[src/rtl/line_memory_responder_pkg.sv]
// line_memory_responder_pkg: LC-3b shared types plus the line-memory responder state and offset constant
package lc3b_types;
  typedef logic [15:0] lc3b_word;
  typedef logic [127:0] lc3b_cacheline;
  typedef enum logic [1:0] {IDLE, BUSY, RESP, DONE} lc3b_linemem_state;
  localparam int LC3B_LINE_OFFSET_BITS = 4;
endpackage

[src/rtl/line_memory_responder_storage.sv]
// line_storage_array: LINES x 128 synchronous-write, registered-read line store, no reset
module line_storage_array
  import lc3b_types::*;
#(
  parameter int LINES = 16,
  localparam int IW = $clog2(LINES)
) (
  input  logic          clk,
  input  logic [IW-1:0] index,
  input  logic          write,
  input  lc3b_cacheline datain,
  output lc3b_cacheline dataout
);
  lc3b_cacheline mem [LINES];
  always_ff @(posedge clk) begin
    if (write) mem[index] <= datain;
    dataout <= mem[index];
  end
endmodule

[src/rtl/line_memory_responder.sv]
// line_memory_responder: fixed-latency pmem responder serving 128-bit cacheline reads/writes
// Optional LINE_MEM_ERR_EN adds mem_err for read+write requests and out-of-range addresses.
module line_memory_responder
  import lc3b_types::*;
#(
  parameter int LATENCY = 4,
  parameter int LINES = 16
) (
  input  logic          clk,
  input  logic          rst,
  input  lc3b_word      mem_address,
  input  logic          mem_read,
  input  logic          mem_write,
  input  lc3b_cacheline mem_wdata,
  output lc3b_cacheline mem_rdata,
  output logic          mem_resp
`ifdef LINE_MEM_ERR_EN
  ,
  output logic          mem_err
`endif
);
  localparam int IW = $clog2(LINES);
  lc3b_linemem_state state;
  logic [7:0] cnt;
  logic [IW-1:0] idx, addr_idx;
  logic op_write, req_err, req_bad, fire, unused_addr;
  lc3b_cacheline wdata, rd;
  assign addr_idx = mem_address[LC3B_LINE_OFFSET_BITS +: IW];
  assign unused_addr = ^mem_address;
`ifdef LINE_MEM_ERR_EN
  assign req_bad = ((mem_address >> (LC3B_LINE_OFFSET_BITS + IW)) != '0) || (mem_read && mem_write);
  assign mem_err = mem_resp & req_err;
`else
  assign req_bad = 1'b0;
`endif
  assign fire = state == BUSY && cnt == '0;
  // Array address follows the live request while idle so its registered read is ready by completion.
  line_storage_array #(.LINES(LINES)) u_store (
    .clk(clk),
    .index(state == IDLE ? addr_idx : idx),
    .write(fire && op_write && !req_err),
    .datain(wdata),
    .dataout(rd)
  );
  always_ff @(posedge clk or posedge rst) begin
    if (rst) begin
      state <= IDLE;
      mem_resp <= 1'b0;
      mem_rdata <= '0;
      cnt <= '0;
      idx <= '0;
      op_write <= 1'b0;
      req_err <= 1'b0;
      wdata <= '0;
    end else begin
      case (state)
        IDLE: if (mem_read || mem_write) begin
          idx <= addr_idx;
          op_write <= mem_write;
          req_err <= req_bad;
          wdata <= mem_wdata;
          cnt <= 8'(LATENCY - 1);
          state <= BUSY;
        end
        BUSY: begin
          cnt <= cnt - 8'd1;
          if (cnt == '0) begin
            state <= RESP;
            mem_resp <= 1'b1;
            if (req_err) mem_rdata <= '0;
            else if (!op_write) mem_rdata <= rd;
          end
        end
        RESP: begin
          mem_resp <= 1'b0;
          state <= DONE;
        end
        default: state <= IDLE;
      endcase
    end
  end
endmodule

[config.mk]
export PLATFORM = ihp-sg13g2
export DESIGN_NAME = line_memory_responder
export DESIGN_NICKNAME = d
export VERILOG_FILES = /design/src/rtl/line_memory_responder_pkg.sv /design/src/rtl/line_memory_responder_storage.sv /design/src/rtl/line_memory_responder.sv
export SDC_FILE = /design/constraint.sdc
export NUM_CORES = 2
export LEC_CHECK = 0
export BUFFER_PORTS_ARGS = -buffer_cell sg13g2_buf_1
export CAP_MARGIN = 20
export CORE_MARGIN = 17
export CORE_UTILIZATION = 45
export CTS_CLUSTER_DIAMETER = 50
export DETAILED_ROUTE_END_ITERATION = 16
export SLEW_MARGIN = 20
export SYNTH_ARGS = -nofsm -noshare
export SYNTH_HDL_FRONTEND = slang
export SYNTH_HIERARCHICAL = 1
export SYNTH_SLANG_ARGS = --single-unit
[constraint.sdc]
create_clock -name clk -period 7.2 [get_ports clk]
set_input_delay 1.08 -clock clk [delete_from_list [all_inputs] [get_ports clk]]
set_output_delay 1.08 -clock clk [all_outputs]
set_load 0.005 [all_outputs]
[ihp-sg13g2_excerpts/config.mk]
# Some lines of ihp-sg13g2/config.mk
# A value set with ?= is a default, which the design's own settings replace.
export DONT_USE_CELLS += \
sg13g2_lgcp_1 \
sg13g2_sighold \
sg13g2_slgcp_1 \
sg13g2_dfrbp_2
export IO_PLACER_V ?= Metal2
export IO_PLACER_H ?= Metal3
export MIN_ROUTING_LAYER    ?= Metal2
export MAX_ROUTING_LAYER    ?= Metal5
[ihp-sg13g2_excerpts/tech.lef]
# Some lines of ihp-sg13g2/lef/sg13g2_tech.lef
LAYER Metal2
  TYPE ROUTING ;
  DIRECTION VERTICAL ;
  PITCH 0.48 ;
  WIDTH 0.20 ;
END Metal2
LAYER Metal3
  TYPE ROUTING ;
  DIRECTION HORIZONTAL ;
  PITCH 0.42 ;
  WIDTH 0.20 ;
END Metal3
LAYER Metal4
  TYPE ROUTING ;
  DIRECTION VERTICAL ;
  PITCH 0.48 ;
  WIDTH 0.20 ;
END Metal4
LAYER Metal5
  TYPE ROUTING ;
  DIRECTION HORIZONTAL ;
  PITCH 0.42 ;
  WIDTH 0.20 ;
END Metal5
# Some lines of ihp-sg13g2/lef/sg13g2_stdcell.lef
SITE CoreSite
  CLASS CORE ;
  SIZE 0.48 BY 3.78 ;
END CoreSite
[ihp-sg13g2_excerpts/setRC.tcl]
# Some lines of ihp-sg13g2/setRC.tcl
# Resistance in kohm and capacitance in pF, per um of wire. Final timing uses extracted values instead.
set_layer_rc -layer Metal2 -resistance 2.53519E-03 -capacitance 1.69121E-04
set_layer_rc -layer Metal3 -resistance 1.54329E-03 -capacitance 1.82832E-04
set_layer_rc -layer Metal4 -resistance 6.31424E-04 -capacitance 1.66454E-04
set_layer_rc -layer Metal5 -resistance 6.84051E-04 -capacitance 8.57431E-05
set_wire_rc -signal -resistance 2.07259E-03 -capacitance 1.73072E-04
set_wire_rc -clock -resistance 2.48603E-03 -capacitance 1.44812E-04
[ihp-sg13g2_excerpts/cells.lib]
/* An excerpt, not the whole library; the values are those that the flow read. Cells: for some kinds
   of gate, the type with the most total area after synthesis. It also covers part of the worst
   setup path after synthesis. Delay tables are given for some arcs of that path, cut to the rows
   and columns near its slews and loads. Of an arc's conditions, only those that set its delay on
   the path are kept. Other cells, attributes and tables are omitted. */
/* ihp-sg13g2/lib/sg13g2_stdcell_typ_1p20V_25C.lib */
library (sg13g2_stdcell_typ_1p20V_25C) {
  delay_model : table_lookup;
  capacitive_load_unit (1,pf);
  leakage_power_unit : "1pW";
  time_unit : "1ns";
  voltage_unit : "1V";
  nom_temperature : 25;
  nom_voltage : 1.2;
  operating_conditions (sg13g2_stdcell_typ_1p20V_25C) {
    process : 1;
    temperature : 25;
    voltage : 1.2;
  }
  lu_table_template (TIMING_DELAY_7x7ds1) {
    variable_1 : input_net_transition;
    variable_2 : total_output_net_capacitance;
  }
  cell (sg13g2_a22oi_1) {
    area : 10.8486;
    cell_leakage_power : 138.865;
    pin (Y) {
      direction : "output";
      function : "!((A1*A2)+(B1*B2))";
    }
    pin (A1) {
      direction : "input";
      capacitance : 0.00310361;
    }
    pin (A2) {
      direction : "input";
      capacitance : 0.00309569;
    }
    pin (B1) {
      direction : "input";
      capacitance : 0.00303787;
    }
    pin (B2) {
      direction : "input";
      capacitance : 0.00301539;
    }
  }
  cell (sg13g2_buf_16) {
    area : 45.36;
    cell_leakage_power : 1385.39;
    pin (X) {
      direction : "output";
      function : "A";
      timing () {
        related_pin : "A";
        timing_sense : positive_unate;
        timing_type : combinational;
        cell_rise (TIMING_DELAY_7x7ds1) {
          index_1 ("0.0186, 0.0966, 0.174");
          index_2 ("0.001, 0.3744");
          values ( \
            "0.0559696, 0.129942", \
            "0.09361, 0.168776", \
            "0.118026, 0.195208" \
          );
        }
        cell_fall (TIMING_DELAY_7x7ds1) {
          index_1 ("0.0186, 0.0966, 0.174");
          index_2 ("0.001, 0.3744, 0.624");
          values ( \
            "0.0631229, 0.12956, 0.165312", \
            "0.100157, 0.167888, 0.203552", \
            "0.124746, 0.194519, 0.230303" \
          );
        }
      }
    }
    pin (A) {
      direction : "input";
      capacitance : 0.0170499;
    }
  }
  cell (sg13g2_buf_8) {
    area : 23.5872;
    pin (X) {
      direction : "output";
      function : "A";
      timing () {
        related_pin : "A";
        timing_sense : positive_unate;
        timing_type : combinational;
        cell_rise (TIMING_DELAY_7x7ds1) {
          index_1 ("0.0966, 0.174");
          index_2 ("0.001, 0.1872, 0.312");
          values ( \
            "0.0936785, 0.167695, 0.211413", \
            "0.118276, 0.194256, 0.23788" \
          );
        }
      }
    }
    pin (A) {
      direction : "input";
      capacitance : 0.00856578;
    }
  }
  cell (sg13g2_dfrbpq_1) {
    area : 48.9888;
    cell_leakage_power : 510.516;
    pin (Q) {
      direction : "output";
      function : "IQ";
    }
    pin (CLK) {
      direction : "input";
      capacitance : 0.00276968;
    }
    pin (D) {
      direction : "input";
      capacitance : 0.00141962;
    }
    pin (RESET_B) {
      direction : "input";
      capacitance : 0.00508666;
    }
    ff (IQ,IQN) {
      clear : "RESET_B'";
      clocked_on : "CLK";
      next_state : "D";
    }
  }
  cell (sg13g2_mux2_1) {
    area : 18.144;
    cell_leakage_power : 246.339;
    pin (X) {
      direction : "output";
      function : "(!S*A0)+(S*A1)";
      timing () {
        related_pin : "A1";
        timing_sense : positive_unate;
        timing_type : combinational;
        cell_fall (TIMING_DELAY_7x7ds1) {
          index_1 ("0.0186, 0.0966, 0.174");
          index_2 ("0.001, 0.0234");
          values ( \
            "0.0969935, 0.171768", \
            "0.128675, 0.204437", \
            "0.152699, 0.230586" \
          );
        }
      }
      timing () {
        related_pin : "S";
        timing_sense : negative_unate;
        timing_type : combinational;
        when : "(A0 * !A1)";
        cell_fall (TIMING_DELAY_7x7ds1) {
          index_1 ("0.0186, 0.0966");
          index_2 ("0.001, 0.0234");
          values ( \
            "0.138607, 0.204684", \
            "0.171992, 0.237997" \
          );
        }
      }
    }
    pin (A0) {
      direction : "input";
      capacitance : 0.00278055;
    }
    pin (A1) {
      direction : "input";
      capacitance : 0.00288461;
    }
    pin (S) {
      direction : "input";
      capacitance : 0.00505031;
    }
  }
  cell (sg13g2_nand2b_2) {
    area : 14.5152;
    pin (Y) {
      direction : "output";
      function : "!(!A_N*B)";
      timing () {
        related_pin : "A_N";
        timing_sense : positive_unate;
        timing_type : combinational;
        cell_fall (TIMING_DELAY_7x7ds1) {
          index_1 ("0.0186, 0.0966, 0.174");
          index_2 ("0.001, 0.0468, 0.078");
          values ( \
            "0.0842136, 0.188233, 0.254974", \
            "0.122387, 0.226631, 0.293458", \
            "0.148539, 0.254066, 0.320917" \
          );
        }
      }
    }
    pin (A_N) {
      direction : "input";
      capacitance : 0.00219968;
    }
    pin (B) {
      direction : "input";
      capacitance : 0.00561566;
    }
  }
  cell (sg13g2_nor4_2) {
    area : 21.7728;
    pin (Y) {
      direction : "output";
      function : "!(A+B+C+D)";
      timing () {
        related_pin : "D";
        timing_sense : negative_unate;
        timing_type : combinational;
        cell_rise (TIMING_DELAY_7x7ds1) {
          index_1 ("0.0186, 0.0966");
          index_2 ("0.001, 0.0468");
          values ( \
            "0.0622659, 0.339914", \
            "0.0865372, 0.365531" \
          );
        }
      }
    }
    pin (A) {
      direction : "input";
      capacitance : 0.00575888;
    }
    pin (B) {
      direction : "input";
      capacitance : 0.00571716;
    }
    pin (C) {
      direction : "input";
      capacitance : 0.00567206;
    }
    pin (D) {
      direction : "input";
      capacitance : 0.00553397;
    }
  }
}
* Cells and area after synthesis, for the excerpt's cell types
** Instances and area
- dfrbpq_1 :: count 2448, area 119924.6 um2
- mux2_1 :: count 2314, area 41985.2 um2
- buf_16 :: count 124, area 5624.6 um2
- buf_8 :: count 188, area 4434.4 um2
- a22oi_1 :: count 258, area 2798.9 um2
- nand2b_2 :: count 3, area 43.5 um2
- nor4_2 :: count 2, area 43.5 um2
- types not in the excerpt (23) :: count 1114, area 24554.3 um2
- total :: count 6451, area 199409.1 um2

* Slew, load and delay along the worst setup path after synthesis
Ideal clock, no wire load.
** Launch
- Kind :: input-to-reg
- Input arrival :: 1.0800 ns
** Arcs
- mux2_1 :: timing arc A1 to X, transitions fall to fall, input transition 0.0000 ns, load 0.0168 pF, arc delay 0.1419 ns
- buf_16 :: timing arc A to X, transitions fall to fall, input transition 0.0738 ns, load 0.0208 pF, arc delay 0.0929 ns
- nand2b_2 :: timing arc A_N to Y, transitions fall to fall, input transition 0.0218 ns, load 0.0226 pF, arc delay 0.1349 ns
- nor4_2 :: timing arc D to Y, transitions fall to rise, input transition 0.0805 ns, load 0.0087 pF, arc delay 0.1284 ns
- buf_8 :: timing arc A to X, transitions rise to rise, input transition 0.1393 ns, load 0.0608 pF, arc delay 0.1314 ns
- buf_16 :: timing arc A to X, transitions rise to rise, input transition 0.0479 ns, load 0.1214 pF, arc delay 0.0941 ns
- buf_16 :: timing arc A to X, transitions rise to rise, input transition 0.0448 ns, load 0.0510 pF, arc delay 0.0786 ns
- mux2_1 :: timing arc S to X, transitions rise to fall, input transition 0.0277 ns, load 0.0014 pF, arc delay 0.1438 ns
** At the end point
- Arrival :: 2.0259 ns
- Data required time :: 7.0777 ns
- Path slack :: 5.0518 ns

==> results.cfg <==
[floorplanning]
die_x_um = 700
die-area_um2 = 490000
num_tap_cells = 0
dieHeight_um = 700
row_count = 175
io-pin-count = 277
initial_core_util_pct = 45.3
coreArea_um2 = 440000

[clock_tree]
cts.sinks = 2448
cts_setup_buffers = 0
clk_latency_ns = 0.48
hold_buffers = 0
cts_tree = built
cts-root-buf = buf_16
htree_levels = 6
clk_path_buf_depth = 4
path_clk_slew_ns = 0.02
cts-buffers-inserted = 468
post_cts_resize_count = 0

[setup_path]
timing.critical_path.fanout_max = 8
worstReg2RegStart = state[0]
end_kind = flop
cp_common_cell = buf_1
ff2ff_path_depth = 12
crit_type = reg -> reg
startpoint = state[0]
r2r-end = u_store/dataout[54]
critPathBufInv = 7
crit_slowest_cell = buf_1
cp.depth = 12
worstPathCellList = nor2_1 -> buf_1 -> mux2_1 -> buf_1 -> buf_1 -> buf_1 -> buf_1 -> buf_1 -> buf_1 -> mux4_1 -> a22oi_1 -> nand2_1
crit_family = buffers and inverters
slowest_delay_ns = 0.42
crit_arrival_ns = 4.53
regToRegSetupSlack_ns = 3.02
cp.required_ns = 7.55
critPathLaunchType = flop

[cells_and_area]
finish.utilization_pct = 53.4
seqCellArea_um2 = 120000
fin_area_um2 = 235000
nFillCells = 21800
syn_to_final_growth_pct = 17.9
layout-drive-gt1-share_pct = 7.00
finalNetCount = 9718
multiInputGateArea_um2 = 65900

[sta]
post-route-period-util_pct = 58.1
hold_viol_final = 0
slew_viol_final = 0
skew_ns = 0.0165
fmax_mhz = 239
fin_tns_setup_ns = 0
report.final.setup_viol = 0
drv_fanout = 4
rsz0062_at_grt = false
maxSlewHeadroom_pct = 64.0
min_period_ns = 4.18
tightest_slew_ns = 0.903
hold_ws_ns = 0.296

[synth]
synthCells = 6451
ys_ff_latch = 2448
yosysWarnings = 4
synth_commonest_cells = dfrbpq_1 (2,448), mux2_1 (2,314), mux4_1 (512)
yosysMostFrequentCell = dfrbpq_1
synthDistinctLibCells = 30
syn_area_um2 = 199000
synth_top_area_share_pct = 60.1
synthFlopType = dfrbpq_1
syn-mean-instance-area_um2 = 30.9
synth_area_leaders = dfrbpq_1 (60%), mux2_1 (21%), mux4_1 (9.8%)
synth_top_area_cell = dfrbpq_1
yosysSeqAreaShare_pct = 60.1

[global_routing]
grt_max_degree = 17
grt_pass1_vias = 66000
track_usage_pct = 9.20
grt_antenna_before_repair = 1
grt-ovfl-total = 0
grt_pass1_wl_um = 531000

[route]
drt-pass1-iter-count = 5
drt-metal2-wl_um = 195000
vias = 58200
wl_metal3_um = 162000
wl_metal4_um = 2810
wire_per_inst_um = 36.6
wirelength_um = 360000
routed_via_density = 5.92
drc_errors = 0
drt-initial-drc-count = 2226
ant_nets = 0

[placement]
dpl_cell_area_um2 = 210000
dp_hpwl_um = 262000
io_buffer_count = 264
gp_congestion = 0.470

[power_and_ir_drop]
p_leak_nw = 14500
vdd_drop_max_uv = 2220
power_density_nw_per_um2 = 144

[status]
violations = max-fanout violations
status = finished with violations

[hold_path]
min_path_type = reg -> reg
holdPathStages = 1
hold_end = mem_rdata[49]
min_from = u_store/dataout[49]

[run]
drv_cap = 0
## placed cells by master, fill, tap and decap left out, types with 3 or more instances in the layout
cell type | Yosys | layout
nand2_1 | 136 | 136
a22oi_1 | 258 | 258
o21ai_1 | 7 | 7
nand2b_1 | 3 | 3
buf_16 | 124 | 488
mux2_1 | 2314 | 2314
buf_1 | 266 | 1170
antennanp | 0 | 10
mux4_1 | 512 | 512
nand2b_2 | 3 | 3
tiehi | 1 | 2176
nor2_2 | 6 | 6
inv_1 | 7 | 81
buf_8 | 188 | 55
nor2_1 | 11 | 11
nor3_2 | 7 | 7
inv_4 | 0 | 28
nand3_1 | 5 | 5
inv_2 | 0 | 76
buf_2 | 88 | 19
dfrbpq_1 | 2448 | 2448
## power breakdown
group	internal (mW)	switching [mW]
logic	0.0149	0.165
clock network	10.5	4.73
registers	18.4	0
total	28.9	4.90
## worst reg2reg max path, delay by kind of cell, from the launching register on
kind	cells	stage delay, ns
and+or+nand+nor	2	0.45
DFF	1	0.22
AOI/OAI and AO/OA	1	0.10
muxes	2	0.70
buffers and inverters	7	2.59
## cell type report
cell class                 count  area share (%)
multi-input combinational   3279            28.0
tie                         2176            6.72
antenna                       10          0.0232
clock inverter               178           0.536
timing repair buffer        1190            3.70
sequential                  2448            51.0
clock buffer                 542            9.96
inverter                       7          0.0162
## kinds of logic after synthesis
kind of cell | Yosys count | synth area share, %
muxes | 2826 | 30.8
DFF | 2448 | 60.1
buffers and inverters | 723 | 6.80
AOI/OAI and AO/OA | 266 | 1.44
and+or+nand+nor | 187 | 0.781
other | 1 | 0.00364
## routing by layer
| metal | up-vias | share of wire (%) | GRT usage (%) |
|---|---|---|---|
| Metal1 | 30700 | - | - |
| Metal2 | 27200 | 54 | 22.0 |
| Metal3 | 281 | 45 | 15.3 |
| Metal4 | 4 | 0.78 | 0.0648 |
| Metal5 | - | 0.010 | 0 |
## worst max path at each step
| stage | end | slack [ns] |
|---|---|---|
| after floorplan | cnt[0] | 1.32 |
| after global placement | u_store/dataout[56] | 2.70 |
| after detailed placement | u_store/dataout[56] | 2.70 |
| after CTS | u_store/dataout[56] | 2.87 |
| after global routing | u_store/dataout[56] | 2.69 |
| final | u_store/dataout[54] | 3.02 |
## through the flow
stage | total power, mW | cells | setup slack [ns]
2_1_floorplan | 18.7 | 8626 | 1.32
5_1_grt | 34.5 | 9820 | 2.69
4_1_cts | 33.9 | 9819 | 2.87
3_3_place_gp | 18.7 | 9099 | 2.70
6_report | 33.9 | 9830 | 3.02
3_5_place_dp | 18.7 | 9099 | 2.70
## state kept, by name (all words and copies together), names as in the netlist
name / count
cnt: 8
mem_rdata: 128
wdata: 128
u_store/dataout: 128
idx: 4
u_store/mem: 2048
mem_resp: 1
op_write: 1
state: 2
Power figures use the tool's default switching activity.
